==> config.mk <==
export PLATFORM = asap7
export DESIGN_NAME = pc_fetch_ctrl_flat
export DESIGN_NICKNAME = d
export VERILOG_FILES = /design/src/rtl/mips_pkg.sv /design/src/rtl/pc_fetch_ctrl_if.sv /design/src/rtl/pc_adder.sv /design/src/rtl/pc_fetch_ctrl.sv /design/src/flat_wrapper.sv
export SDC_FILE = /design/constraint.sdc
export NUM_CORES = 1
export LEC_CHECK = 0
export BUFFER_PORTS_ARGS = -buffer_cell BUFx2_ASAP7_75t_R
export CORE_ASPECT_RATIO = 0.9
export CORE_MARGIN = 1
export CORE_UTILIZATION = 49
export CORNER = WC
export CTS_CLUSTER_SIZE = 10
export DETAILED_ROUTE_END_ITERATION = 6
export MAX_ROUTING_LAYER = M5
export PLACE_DENSITY = 0.88
export SLEW_MARGIN = 40
export SYNTH_ARGS = -nofsm -noshare
export SYNTH_HDL_FRONTEND = slang
export SYNTH_SLANG_ARGS = --single-unit
==> constraint.sdc <==
# times in ps, capacitances in fF
create_clock -name i_clk -period 498 [get_ports i_clk]
set_input_delay 0 -clock i_clk [delete_from_list [all_inputs] [get_ports i_clk]]
set_output_delay 0 -clock i_clk [all_outputs]
set_load 1 [all_outputs]
==> src/rtl/mips_pkg.sv <==
// Shared IF-stage definitions: PC FSM states and default PC geometry.
package mips_pkg;

  localparam int SIZE_ADDR_PC = 32;
  localparam int PC_INCR = 4;
  localparam logic [31:0] RESET_PC = 32'h0000_0000;

  typedef enum logic [1:0] {
    IDLE   = 2'd0,
    RUN    = 2'd1,
    HALTED = 2'd2
  } pc_state_t;

endpackage

==> src/rtl/pc_fetch_ctrl_if.sv <==
// Fetch-control bundle between the debug/hazard side (master) and the PC register (slave).
// Step-mode signals exist only when PC_STEP_EN is defined.
interface pc_fetch_ctrl_if #(
  parameter int SIZE_ADDR_PC = mips_pkg::SIZE_ADDR_PC
);
  logic                    i_enable;
  logic                    i_stall;
  logic                    i_halt;
  logic [SIZE_ADDR_PC-1:0] i_next_pc;
  logic [SIZE_ADDR_PC-1:0] o_pc;
  logic [SIZE_ADDR_PC-1:0] o_pc4;
  logic                    o_valid;
  logic                    o_halted;
  logic                    o_misaligned;
`ifdef PC_STEP_EN
  logic                    i_step_mode;
  logic                    i_step;
`endif

  modport master (
    output i_enable, i_stall, i_halt, i_next_pc,
`ifdef PC_STEP_EN
    output i_step_mode, i_step,
`endif
    input  o_pc, o_pc4, o_valid, o_halted, o_misaligned
  );

  modport slave (
    input  i_enable, i_stall, i_halt, i_next_pc,
`ifdef PC_STEP_EN
    input  i_step_mode, i_step,
`endif
    output o_pc, o_pc4, o_valid, o_halted, o_misaligned
  );
endinterface

==> src/rtl/pc_adder.sv <==
// Sequential-address adder: o_pc4 = i_pc + PC_INCR, wrapping modulo 2^SIZE_ADDR_PC.
module pc_adder #(
  parameter int SIZE_ADDR_PC = mips_pkg::SIZE_ADDR_PC,
  parameter int PC_INCR      = mips_pkg::PC_INCR
) (
  input  logic [SIZE_ADDR_PC-1:0] i_pc,
  output logic [SIZE_ADDR_PC-1:0] o_pc4
);
  localparam logic [SIZE_ADDR_PC-1:0] INCR = SIZE_ADDR_PC'(PC_INCR);

  assign o_pc4 = i_pc + INCR;
endmodule

==> src/rtl/pc_fetch_ctrl.sv <==
// IF-stage program counter with IDLE/RUN/HALTED fetch sequencing.
// Optional single-step gating is compiled in with PC_STEP_EN.
module pc_fetch_ctrl #(
  parameter int                      SIZE_ADDR_PC = mips_pkg::SIZE_ADDR_PC,
  parameter logic [SIZE_ADDR_PC-1:0] RESET_PC     = SIZE_ADDR_PC'(mips_pkg::RESET_PC),
  parameter int                      PC_INCR      = mips_pkg::PC_INCR
) (
  input  logic            i_clk,
  input  logic            i_rst_n,
  pc_fetch_ctrl_if.slave  if_pc
);
  import mips_pkg::*;

  pc_state_t               r_state;
  logic [SIZE_ADDR_PC-1:0] r_pc;
  logic                    r_valid;
  logic                    r_halted;
  logic                    r_misaligned;
  logic [SIZE_ADDR_PC-1:0] w_pc4;
  logic                    w_step_ok;

`ifdef PC_STEP_EN
  assign w_step_ok = !if_pc.i_step_mode || if_pc.i_step;
`else
  assign w_step_ok = 1'b1;
`endif

  // Halt outranks disable, disable outranks stall, stall outranks the alignment check.
  always_ff @(posedge i_clk or negedge i_rst_n) begin
    if (!i_rst_n) begin
      r_state      <= IDLE;
      r_pc         <= RESET_PC;
      r_valid      <= 1'b0;
      r_halted     <= 1'b0;
      r_misaligned <= 1'b0;
    end else begin
      case (r_state)
        IDLE: begin
          if (if_pc.i_enable) begin
            r_state <= RUN;
            r_valid <= 1'b1;
          end
        end
        RUN: begin
          if (if_pc.i_halt) begin
            r_state  <= HALTED;
            r_valid  <= 1'b0;
            r_halted <= 1'b1;
          end else if (!if_pc.i_enable) begin
            r_state <= IDLE;
            r_valid <= 1'b0;
          end else if (!if_pc.i_stall) begin
            if (|if_pc.i_next_pc[1:0]) begin
              r_state      <= HALTED;
              r_valid      <= 1'b0;
              r_halted     <= 1'b1;
              r_misaligned <= 1'b1;
            end else if (w_step_ok) begin
              r_pc <= if_pc.i_next_pc;
            end
          end
        end
        HALTED: begin
          r_valid <= 1'b0;
        end
        default: begin
          r_state <= IDLE;
          r_valid <= 1'b0;
        end
      endcase
    end
  end

  pc_adder #(
    .SIZE_ADDR_PC (SIZE_ADDR_PC),
    .PC_INCR      (PC_INCR)
  ) u_pc_adder (
    .i_pc  (r_pc),
    .o_pc4 (w_pc4)
  );

  assign if_pc.o_pc         = r_pc;
  assign if_pc.o_pc4        = w_pc4;
  // In step mode a fetch is only presented during the step pulse.
  assign if_pc.o_valid      = r_valid && w_step_ok;
  assign if_pc.o_halted     = r_halted;
  assign if_pc.o_misaligned = r_misaligned;
endmodule

==> src/flat_wrapper.sv <==
// flat-port wrapper written by rule: the top's interface ports become plain ports
module pc_fetch_ctrl_flat import mips_pkg::*;
#(
  parameter int                      SIZE_ADDR_PC = mips_pkg::SIZE_ADDR_PC,
  parameter logic [SIZE_ADDR_PC-1:0] RESET_PC     = SIZE_ADDR_PC'(mips_pkg::RESET_PC),
  parameter int                      PC_INCR      = mips_pkg::PC_INCR
)
  (i_clk, i_rst_n, if_pc_i_enable, if_pc_i_stall, if_pc_i_halt, if_pc_i_next_pc, if_pc_o_pc, if_pc_o_pc4, if_pc_o_valid, if_pc_o_halted, if_pc_o_misaligned);
  pc_fetch_ctrl_if #(.SIZE_ADDR_PC(SIZE_ADDR_PC)) if_pc_i ();
  input  logic i_clk;
  input  logic i_rst_n;
  input wire logic [$bits(if_pc_i.i_enable)-1:0] if_pc_i_enable;
  input wire logic [$bits(if_pc_i.i_stall)-1:0] if_pc_i_stall;
  input wire logic [$bits(if_pc_i.i_halt)-1:0] if_pc_i_halt;
  input wire logic [$bits(if_pc_i.i_next_pc)-1:0] if_pc_i_next_pc;
  output wire logic [$bits(if_pc_i.o_pc)-1:0] if_pc_o_pc;
  output wire logic [$bits(if_pc_i.o_pc4)-1:0] if_pc_o_pc4;
  output wire logic [$bits(if_pc_i.o_valid)-1:0] if_pc_o_valid;
  output wire logic [$bits(if_pc_i.o_halted)-1:0] if_pc_o_halted;
  output wire logic [$bits(if_pc_i.o_misaligned)-1:0] if_pc_o_misaligned;
  assign if_pc_i.i_enable = if_pc_i_enable;
  assign if_pc_i.i_stall = if_pc_i_stall;
  assign if_pc_i.i_halt = if_pc_i_halt;
  assign if_pc_i.i_next_pc = if_pc_i_next_pc;
  assign if_pc_o_pc = if_pc_i.o_pc;
  assign if_pc_o_pc4 = if_pc_i.o_pc4;
  assign if_pc_o_valid = if_pc_i.o_valid;
  assign if_pc_o_halted = if_pc_i.o_halted;
  assign if_pc_o_misaligned = if_pc_i.o_misaligned;
  pc_fetch_ctrl #(.SIZE_ADDR_PC(SIZE_ADDR_PC), .RESET_PC(RESET_PC), .PC_INCR(PC_INCR)) u_core (.i_clk(i_clk), .i_rst_n(i_rst_n), .if_pc(if_pc_i));
endmodule
After elaboration in Yosys (flattened, before gate mapping):

Index checks and enable logic that the tools add are counted.

* output and inout bits: 67
* input bits: 37
* flip-flop bits (word level): 37

* mux-type cells: 16
* bitwise gates (word level): 4
* $add $sub $neg: 1
* eq/ne operators: 6
* reduce and logical (&&, ||, !) cells: 9

Operators with widths (number)
* adder 32 x 3 -> 32 bit, second input constant: 1
* 2-to-1 mux 2 bit: 5
* AND reduction 5 bit: 2
* 2-to-1 mux 1 bit: 9
* AND reduction 4 bit: 2
* case mux 2 bit (3 select lines): 1
* != test 4 x 3 -> 1 bit, second input constant: 1
* != test 4 bit, second input constant: 1
* NOT 1 bit: 4
* nonzero test 2 bit: 2
* AND reduction 3 bit: 1
* == test 2 x 1 -> 1 bit, second input constant: 1
* == test 2 bit, second input constant: 1
* logical NOT 2 bit: 1
* != test 2 x 1 -> 1 bit, second input constant: 1
* != test 2 bit, second input constant: 1
* case mux 1 bit (2 select lines): 1
* OR reduction 2 bit: 1

Logic depth before layout (Yosys ltp):

Gate-level depths: netlist (run 1).

* depth after elaboration: 6
* mapped depth: 6
* depth with buffers taken out: 5

Hierarchy:

From an unflattened synthesis (run 1), not the netlist that was laid out.

* cells, all modules: 241
* area total of the unflattened synthesis: 34.015 um^2

Modules (own cells, without submodules)
* pc_fetch_ctrl: cells each 163, sequential area each 14.026 um^2, area an instance 24.480 um^2, instances 1
* pc_adder: cells each 78, sequential area each 0.000 um^2, area an instance 9.535 um^2, instances 1

Worst setup path before layout (run 1):

OpenSTA, ideal clock, no wires.

* path type: reg2out
* from: register u_core.r_pc[10], in the netlist u_core.if_pc.o_pc[10]
* to: output port if_pc_o_pc4[27]
* data required time: 498.0 ps
* slack: 40.4 ps
* arrival: 457.6 ps
* stages on the path, launching flop included: 7
* path buffers: 1
* cells stage by stage: DFFASRHQNx1 > OR4x1 > OR4x1 > OR3x1 > BUFx6f > OR5x1 > XNOR2x1

* word-level cells in the longest chain between the ends: 1

Ends and longest elaborated chain
* start: declaration: line pc_fetch_ctrl.sv:15 `logic [SIZE_ADDR_PC-1:0] r_pc;`
* start signal: assignment: line pc_fetch_ctrl.sv:59 `r_pc <= if_pc.i_next_pc;`
* adder 32 x 3 -> 32 bit: line pc_adder.sv:11 `assign o_pc4 = i_pc + INCR;`
* end: declaration: line flat_wrapper.sv:17 `output wire logic [$bits(if_pc_i.o_pc4)-1:0] if_pc_o_pc4;`

No other way between the ends.

Worst setup path after layout (run 1):

* from: register u_core.r_pc[11], in the netlist u_core.if_pc.o_pc[11]
* to: output port if_pc_o_pc4[31]

The elaborated chain is that of the path after synthesis.

==> results.json, run 1 <==
{
  "combPwrFrac_pct": 65.9,
  "internal-power_uw": 342.6,
  "swShare_pct": 36.26,
  "finalSetupViolations": 21,
  "synth_cell_types": 22,
  "dp_hpwl_um": 582,
  "power.switching_uw": 195.2,
  "cts_htree_levels": 2,
  "fin_crit_sh_pct": 110.7,
  "cts_tree": "done",
  "place_ws_ps": 35.76,
  "pin_count": 104,
  "r2r_slack_ps": 47,
  "vdd_drop_max_v": 0.003006,
  "r2r_cells": 7,
  "cts_buffer_depth": 2,
  "vias_per_cell": 5.803,
  "m3_usage_pct": 26.16,
  "fin_ws_ps": -53.33,
  "drt-initial-drc-count": 90,
  "whs_ps": 1.724,
  "synth_area_per_cell_um2": 0.1365,
  "critPathCaptureType": "output pin",
  "worstMarginPinSlew_ps": 174.2,
  "status": "complete, but fails checks",
  "grt_pass1_wl_um": 1479,
  "crit_required_ps": 498,
  "drt.antenna.violating_nets": 0,
  "rsz0062_at_grt": "true",
  "m2_usage_pct": 21.97,
  "drc_errors": 0,
  "place_congestion": 0.6226,
  "syn2layout_area_growth_pct": 68.79,
  "track_usage_pct": 15.26,
  "num_antenna_cells": 0,
  "fmax_mhz": 1814,
  "row_count": 27,
  "cts-root-buf": "BUFx2",
  "die_w_um": 10.42,
  "drive_above_1_share_pct": 56.06,
  "first_global_vias": 3174,
  "port-buffer-count": 103,
  "hold_viol": 0,
  "crit_fanout": 7,
  "gr-total-overflow": 0,
  "synthCells": 229,
  "die_y_um": 9.577,
  "r2r_end": "u_core.if_pc.o_pc[18]",
  "worstPathArrival_ps": 551,
  "fp.dieArea_um2": 99.78,
  "clock_latency_ps": 78,
  "r2r-start": "u_core.r_state[1]",
  "busiest_layer": "M3",
  "clk_pin_slew_ps": 53,
  "routedWlPerCell_um": 1.722,
  "relSlewSlack_pct": 45.57,
  "p_leak_uw": 0.5574,
  "violations": "setup timing",
  "start_util_pct": 51.23,
  "clock_sinks": 37,
  "finalNetCount": 539,
  "pwr-share-seq_pct": 26.9,
  "finClkSkew_ps": 6.416,
  "totalWireLength_um": 959,
  "hp-class": "input pin to async pin",
  "drv_cap": 0,
  "powerDensity_nw_per_um2": 10200,
  "startpoint_type": "register",
  "syn_area_um2": 31.26,
  "layout_min_cycle_time_ps": 551.3,
  "ys_ff_latch": 37,
  "cts_buffers": 5,
  "pwr-share-clk_pct": 7.2,
  "path_class": "register to output pin",
  "grt_util_m4_pct": 4.056,
  "vias": 3232,
  "grt_max_degree": 63,
  "drt_pass1_iterations": 4,
  "seq_area_frac_synth_pct": 44.87,
  "yosysWarnings": 1,
  "finalMaxSlewViolations": 0,
  "core_um2": 61.02
}
[worst max-delay path by stage]
stage	start	cells past startpoint	slack, ps	end
6_report	u_core.if_pc.o_pc[11]	6	-53	if_pc_o_pc4[31]
4_1_cts	u_core.if_pc.o_pc[5]	6	-46	if_pc_o_pc4[31]
3_5_place_dp	u_core.if_pc.o_pc[13]	6	36	if_pc_o_pc4[31]
3_3_place_gp	u_core.if_pc.o_pc[19]	6	39	if_pc_o_pc4[31]
2_1_floorplan	u_core.if_pc.o_pc[10]	6	40	if_pc_o_pc4[27]
5_1_grt	u_core.if_pc.o_pc[11]	6	-64	if_pc_o_pc4[27]
[critical path, stage by stage, from the launching register on]
cell and delay, ps:
DFFASRHQNx1 112, OR4x1 73, OR4x1 68, OR3x2 71, OR5x1 82, XNOR2x1 38, BUFx3 29
[through the flow]
stage / setup TNS (ps) / util, % / std cells / area [um2] / total power, uW
finish: -646.7 / 86.48 / 557 / 52.77 / 538.4
global route: -903.3 / 86.48 / 557 / 52.77 / 556.0
CTS: -437.8 / 85.26 / 551 / 52.02 / 521.1
detailed placement: 0 / 69.68 / 430 / 42.52 / 425.6
global placement: 0 / 69.65 / 430 / 42.50 / 419.8
floorplan: 0 / - / 265 / 32.83 / 314.2
[layout by cell type (no fill, tap or decap), types with 2 or more instances in the layout]
cell         netlist  layout
BUFx2             11     212
INVx1             38      38
DFFASRHQNx1       37      37
TIEHIx1            1      37
NOR2x1            38      36
AO21x1            34      34
BUFx3              0      29
XNOR2x2           15      15
OR3x1             12      11
OR4x1              6       6
OR5x1              5       5
OR2x2              5       5
XNOR2x1            5       5
OAI21x1            5       5
AND2x2             5       5
BUFx6f             1       5
AOI21x1            4       4
NOR2x2             0       2
OR4x2              2       2
[cells by family (layout without fill, tap and decap cells)]
family | after synthesis | in the layout | share of synthesized area (%)
simple gates | 76 | 76 | 22.43
buf+inv | 50 | 288 | 8.349
compound gates | 44 | 44 | 13.20
flops | 37 | 37 | 44.87
xor+xnor | 21 | 21 | 11.01
other cells | 1 | 37 | 0.1399
[cell type report]
type	instances	area, um2
repair buffers	242	18.47
multi-input cells	141	14.71
flip-flops and latches	37	14.03
fillers	225	8.252
inverters	38	1.662
tie cells	37	1.618
well taps	54	1.575
clock buffers	6	0.5395
clock inverters	2	0.1604
[metal layers]
metal / wire length (um) / vias to the layer above
M6: 0 / 0
M1: - / 1224
M2: 287 / 1645
M4: 114 / 64
M7: 0 / -
M3: 496 / 299
M5: 61 / 0
[Yosys cell counts]
cell type,number,share of area [%]
OR4x2,2,0.75
AO21x1,34,9.5
XNOR2x1,5,2.8
NOR3x1,1,0.51
OAI21x1,5,1.9
OR3x1,12,3.4
DFFASRHQNx1,37,45
OA21x2,1,0.33
TIEHIx1,1,0.14
AOI21x1,4,1.5
OR5x1,5,1.9
AND3x1,1,0.28
XOR2x2,1,0.51
OR2x2,5,1.4
BUFx2,11,2.6
INVx1,38,5.3
NAND2x1,1,0.28
AND2x2,5,1.4
BUFx6f,1,0.47
OR4x1,6,2.0
NOR2x1,38,11
XNOR2x2,15,7.7
[state kept, by name (all words and copies together) (netlist names)]
register / cells
u_core.r_state: 2
u_core.r_valid: 1
u_core.if_pc.o_pc: 32
u_core.if_pc.o_halted: 1
u_core.if_pc.o_misaligned: 1
[timing repair]
item,CTS,global route
pin swaps,18,12
endpoints found under the setup margin,20,22
endpoints found under the hold margin,71,38
resized for setup,25,16
setup buffers,10,5
hold buffers,103,2
[power by group through the flow]
stage / combinational (uW) / clock, uW / sequential [uW]
after floorplan: 165 / 0 / 149
after global placement: 277 / 0 / 143
after detailed placement: 281 / 0 / 144
after CTS: 341 / 38.5 / 142
after global routing: 369 / 40.8 / 146
final: 355 / 38.9 / 145
Power figures use the tool's default switching activity.
==> run 2, diff against run 1 <==
- SETUP_SLACK_MARGIN: not set -> 40.0
- SKIP_CTS_REPAIR_TIMING: not set -> 1
==> run 2 against run 1 <==
  * The run ends with hold timing, setup timing unresolved
  * First-iteration DRC count rose by 10%
  * Register-to-register slack barely moved
  * Clock power barely moved
  * Die area did not move
  * Global-route usage fell by 3.9 points
  * Clock skew fell by 1.2 ps
  * Hold slack got worse by 28 ps
  * Count of clock-buffer cells in the layout did not move
  * Via count barely moved
==> results.json, run 2 (same netlist as run 1, synthesis figures left out) <==
{
  "status": "complete, but fails checks",
  "violations": "hold timing, setup timing",
  "die_w_um": 10.42,
  "pin_count": 104,
  "crit_required_ps": 498,
  "rsz0062_at_grt": "true",
  "hold_viol": 3,
  "clock_latency_ps": 77,
  "track_usage_pct": 11.37,
  "drt-initial-drc-count": 99,
  "whs_ps": -25.83,
  "max_stage_delay_ps": 108,
  "first_global_vias": 2441,
  "fillers": 250,
  "crit_slowest_cell": "DFFASRHQNx1",
  "gr-total-overflow": 0,
  "hp-class": "input pin to register",
  "dp_hpwl_um": 582,
  "path_delay_family": "simple AND/OR/NAND/NOR gates",
  "powerDensity_nw_per_um2": 10200,
  "fmax_mhz": 1792,
  "pwr-share-seq_pct": 27.1,
  "vias": 3233,
  "port-buffer-count": 103,
  "path_buf_inv": 1,
  "critPathCaptureType": "output pin",
  "startpoint_type": "register",
  "cts-root-buf": "BUFx2",
  "finalMaxSlewViolations": 0,
  "place_congestion": 0.6226,
  "drc_errors": 0,
  "final_area_um2": 52.12,
  "drive_above_1_share_pct": 55.44,
  "fin_crit_sh_pct": 112.1,
  "core_um2": 61.02,
  "pwr-share-clk_pct": 7.3,
  "fp.dieArea_um2": 99.78,
  "r2r_slack_ps": 46,
  "power.switching_uw": 194.5,
  "p_leak_uw": 0.5431,
  "r2r-start": "u_core.r_state[1]",
  "path_cells": "OR4x1, OR4x1, OR3x2, OR5x1, XNOR2x1, BUFx3",
  "num_antenna_cells": 0,
  "r2r_cells": 7,
  "finalSetupViolations": 18,
  "r2r_end": "u_core.if_pc.o_pc[22]",
  "cts_buffers": 5,
  "combPwrFrac_pct": 65.6,
  "cts_tree": "done",
  "hp-start": "if_pc_i_enable",
  "crit_fanout": 7,
  "routedWlPerCell_um": 1.675,
  "syn2layout_area_growth_pct": 66.74,
  "clk_pin_slew_ps": 56,
  "layout_min_cycle_time_ps": 558.0,
  "largest_register_ffs": 32,
  "min_to": "u_core.r_valid",
  "post_dp_cell_area_um2": 42.52,
  "fin_ws_ps": -60.03,
  "drt.antenna.violating_nets": 0,
  "drt_pass1_iterations": 4,
  "finClkSkew_ps": 5.245,
  "worstPathArrival_ps": 558,
  "path_class": "register to output pin",
  "cts_buffer_depth": 2,
  "row_count": 27,
  "die_y_um": 9.577,
  "vias_per_cell": 5.878,
  "hold_depth": 4,
  "vdd_drop_max_v": 0.002944,
  "layout_commonest_cell": "BUFx2",
  "internal-power_uw": 336.8,
  "cp_common_cell": "OR4x1",
  "grt_pass1_wl_um": 1105,
  "clock_sinks": 37,
  "mostFrequentLayoutCells": "212 x BUFx2, 38 x INVx1, 37 x DFFASRHQNx1, 37 x TIEHIx1, 36 x NOR2x1",
  "cts_htree_levels": 2,
  "swShare_pct": 36.57,
  "worstMarginPinSlew_ps": 159.9,
  "drv_cap": 0,
  "finalNetCount": 532,
  "start_util_pct": 51.23,
  "grt_max_degree": 63,
  "relSlewSlack_pct": 50.03,
  "totalWireLength_um": 921
}
## run 2: cell types whose count changed in the layout (fill, tap and decap cells not counted)
cell,delta
BUFx3,-6
BUFx4f,-1
## run 2: routing by layer
| layer | share of wire (%) | wire (um) | global-route usage, % | vias to the layer above |
|---|---|---|---|---|
| M6 | 0 | 0 | - | 0 |
| M4 | 11 | 103 | 3.293 | 66 |
| M1 | - | - | - | 1211 |
| M3 | 51 | 468 | 17.27 | 272 |
| M2 | 32 | 293 | 18.32 | 1684 |
| M7 | 0 | 0 | - | - |
| M5 | 6.0 | 55 | 4.010 | 0 |
## run 2: worst reg2reg max path, stage by stage, from the launching register on
cell         delay (ps)
DFFASRHQNx1         110
NAND2x1              28
OR4x1                74
NOR3x1               29
BUFx6f               75
NOR2x1               66
AO21x1               41
BUFx2                30
## run 2: layout make-up
type | count | area [um2] | share of cell area (%)
timing repair buffer | 235 | 17.83 | 34.21
multi-input combinational | 141 | 14.71 | 28.22
sequential | 37 | 14.03 | 26.91
inverter | 38 | 1.662 | 3.189
tie | 37 | 1.618 | 3.105
tap | 54 | 1.575 | 3.021
clock buffer | 6 | 0.5395 | 1.035
clock inverter | 2 | 0.1604 | 0.3077
## run 2: how the worst max path moves through the flow
stage                                startpoint               to  cells past startpoint
after global routing      u_core.if_pc.o_pc[10]  if_pc_o_pc4[31]                      6
after CTS                  u_core.if_pc.o_pc[6]  if_pc_o_pc4[18]                      7
after floorplan           u_core.if_pc.o_pc[10]  if_pc_o_pc4[27]                      6
final                     u_core.if_pc.o_pc[10]  if_pc_o_pc4[31]                      6
after detailed placement  u_core.if_pc.o_pc[13]  if_pc_o_pc4[31]                      6
after global placement    u_core.if_pc.o_pc[19]  if_pc_o_pc4[31]                      6
## run 2: power groups by stage
| stage | combinational (uW) | sequential, uW | clock (uW) |
|---|---|---|---|
| 6_report | 349 | 144 | 38.6 |
| 5_1_grt | 364 | 146 | 40.1 |
| 4_1_cts | 282 | 142 | 38.5 |
| 3_5_place_dp | 281 | 144 | 0 |
| 3_3_place_gp | 277 | 143 | 0 |
| 2_1_floorplan | 165 | 149 | 0 |
## run 2: stage by stage
stage / setup TNS, ps / std cells / worst slack [ps] / utilization (%) / power [uW]
floorplan: 0 / 265 / 40.39 / - / 314.2
global placement: 0 / 430 / 39.23 / 69.65 / 419.8
detailed placement: 0 / 430 / 35.76 / 69.68 / 425.6
CTS: -701.8 / 438 / -63.76 / 70.82 / 462.8
global route: -819.1 / 550 / -67.49 / 85.42 / 549.4
finish: -591.1 / 550 / -60.03 / 85.42 / 531.9
==> run 3, diff against run 2 <==
- BUFFER_PORTS_ARGS: -buffer_cell BUFx2_ASAP7_75t_R -> -buffer_cell BUFx4_ASAP7_75t_R
- SLEW_MARGIN: 40 -> 20
==> run 3 against run 2 <==
  * The run ends with setup timing unresolved
  * Final area grew 2.6%
  * Flip-flop and latch count is the same
  * Die area is the same
  * First-iteration DRC count shrank 41%
  * Total power grew 3.6%
  * Combinational power grew 6.3%
  * Critical path depth is the same
  * Non-clock buffer count shrank 25
  * Maximum frequency grew 0.19%
==> results.json, run 3 (same netlist as run 1, synthesis figures left out) <==
{
  "status": "complete, but fails checks",
  "violations": "setup timing",
  "path_buf_inv": 1,
  "grt_max_degree": 63,
  "clk_pin_slew_ps": 50,
  "internal-power_uw": 363.3,
  "hp-class": "input pin to register",
  "grt_pass1_wl_um": 1116,
  "vias_per_cell": 5.670,
  "syn2layout_area_growth_pct": 71.08,
  "r2r_slack_ps": 76,
  "crit_path_end": "if_pc_o_pc4[31]",
  "pwr-share-seq_pct": 26.1,
  "utilization_pct": 87.65,
  "cp-startpoint": "u_core.if_pc.o_pc[15]",
  "swShare_pct": 33.96,
  "fin_ws_ps": -58.97,
  "layout_commonest_cell": "BUFx2",
  "power.switching_uw": 187.1,
  "power.total_uw": 551.0,
  "whs_ps": 9.617,
  "fin_crit_sh_pct": 111.8,
  "p_leak_uw": 0.5908,
  "finalSetupViolations": 18,
  "final_area_um2": 53.48,
  "clock_latency_ps": 77,
  "relSlewSlack_pct": 49.61,
  "layout_min_cycle_time_ps": 557.0,
  "finClkSkew_ps": 6.799,
  "route.m4.wl_um": 100,
  "pwr-share-clk_pct": 6.5,
  "crit_slowest_cell": "DFFASRHQNx1",
  "core_um2": 61.02,
  "r2r_end": "u_core.if_pc.o_pc[16]",
  "combPwrFrac_pct": 67.4,
  "clock_sinks": 37,
  "crit_fanout": 5,
  "num_antenna_cells": 0,
  "path_cells": "OR5x1, OR4x1, OR3x2, OR5x1, XNOR2x1, BUFx4f",
  "cts_htree_levels": 2,
  "mostFrequentLayoutCells": "104 x BUFx2, 84 x BUFx4, 38 x INVx1, 37 x DFFASRHQNx1, 37 x TIEHIx1",
  "m3_length_um": 462,
  "multi_input_comb_area_um2": 14.80,
  "path_delay_family": "simple AND/OR/NAND/NOR gates",
  "first_global_vias": 2436,
  "fillers": 223,
  "place_ws_ps": 18.95,
  "largest_register_ffs": 32,
  "cts_tree": "done",
  "powerDensity_nw_per_um2": 10300,
  "dp_hpwl_um": 585.2,
  "cts-root-buf": "BUFx2",
  "cp_common_cell": "OR5x1",
  "cts_buffers": 5,
  "die_w_um": 10.42,
  "post_dp_cell_area_um2": 45.50,
  "ff_latch_area_um2": 14.03,
  "rsz0062_at_grt": "true",
  "start_util_pct": 51.23,
  "die_y_um": 9.577,
  "routedWlPerCell_um": 1.690,
  "vdd_drop_max_v": 0.002826,
  "drt.antenna.violating_nets": 0,
  "finalMaxSlewViolations": 0,
  "cts_buffer_depth": 2,
  "r2r-start": "u_core.r_state[1]",
  "crit_required_ps": 498,
  "critPathCaptureType": "output pin",
  "max_stage_delay_ps": 103,
  "totalWireLength_um": 887,
  "drc_errors": 0,
  "track_usage_pct": 11.37,
  "port-buffer-count": 103,
  "fmax_mhz": 1795,
  "startpoint_type": "register",
  "worst-path-stages": 6,
  "r2r_cells": 6,
  "drt-initial-drc-count": 58,
  "fp.dieArea_um2": 99.78,
  "pin_count": 104,
  "place_congestion": 0.6309,
  "path_class": "register to output pin",
  "drive_above_1_share_pct": 52.87,
  "drt_pass1_iterations": 3,
  "hold_viol": 0,
  "worstPathArrival_ps": 557,
  "wl_m2_um": 282,
  "drv_cap": 0,
  "vias": 2977,
  "worstMarginPinSlew_ps": 161.2,
  "gr-total-overflow": 0,
  "row_count": 27,
  "finalNetCount": 508
}
## run 3: worst min-delay path by stage
| stage | depth (start not counted) | end | start | slack [ps] |
|---|---|---|---|---|
| global placement | 1 | u_core.r_valid | i_rst_n | 34 |
| detailed placement | 1 | u_core.r_valid | i_rst_n | 35 |
| global route | 4 | u_core.if_pc.o_pc[7] | if_pc_i_next_pc[7] | 5 |
| CTS | 1 | u_core.r_valid | i_rst_n | -62 |
| floorplan | 0 | u_core.if_pc.o_halted | i_rst_n | -28 |
| finish | 4 | u_core.if_pc.o_pc[24] | if_pc_i_next_pc[24] | 10 |
## run 3: power groups by stage
| stage | combinational (uW) | clock [uW] | sequential (uW) |
|---|---|---|---|
| detailed placement | 328 | 0 | 144 |
| finish | 371 | 35.9 | 144 |
| global placement | 324 | 0 | 143 |
| global route | 386 | 37.7 | 146 |
| floorplan | 165 | 0 | 149 |
| CTS | 329 | 35.8 | 142 |
## run 3: area by class of cell
class                      count  area share [%]
clock buffer                   7           1.145
inverter                      38           3.108
multi-input combinational    142           27.67
sequential                    37           26.23
tap                           54           2.944
tie                           37           3.026
timing repair buffer         210           35.88
## run 3: metal layers
metal,share of wire (%),vias to the layer above,track usage [%]
M3,52,232,17.88
M7,0,-,-
M4,11,61,4.016
M1,-,1164,-
M5,4.7,0,3.182
M6,0,0,-
M2,32,1520,17.65
## run 3: through the flow
stage                     instances  TNS (ps)
after detailed placement        430         0
after global routing            525    -861.1
after global placement          430         0
final                           525    -552.4
after floorplan                 265         0
after CTS                       437    -757.2
## run 3: tightest hold or removal path, cell delays in order
cell,delay (ps)
BUFx2,23
BUFx4,37
BUFx2,28
AO21x1,30
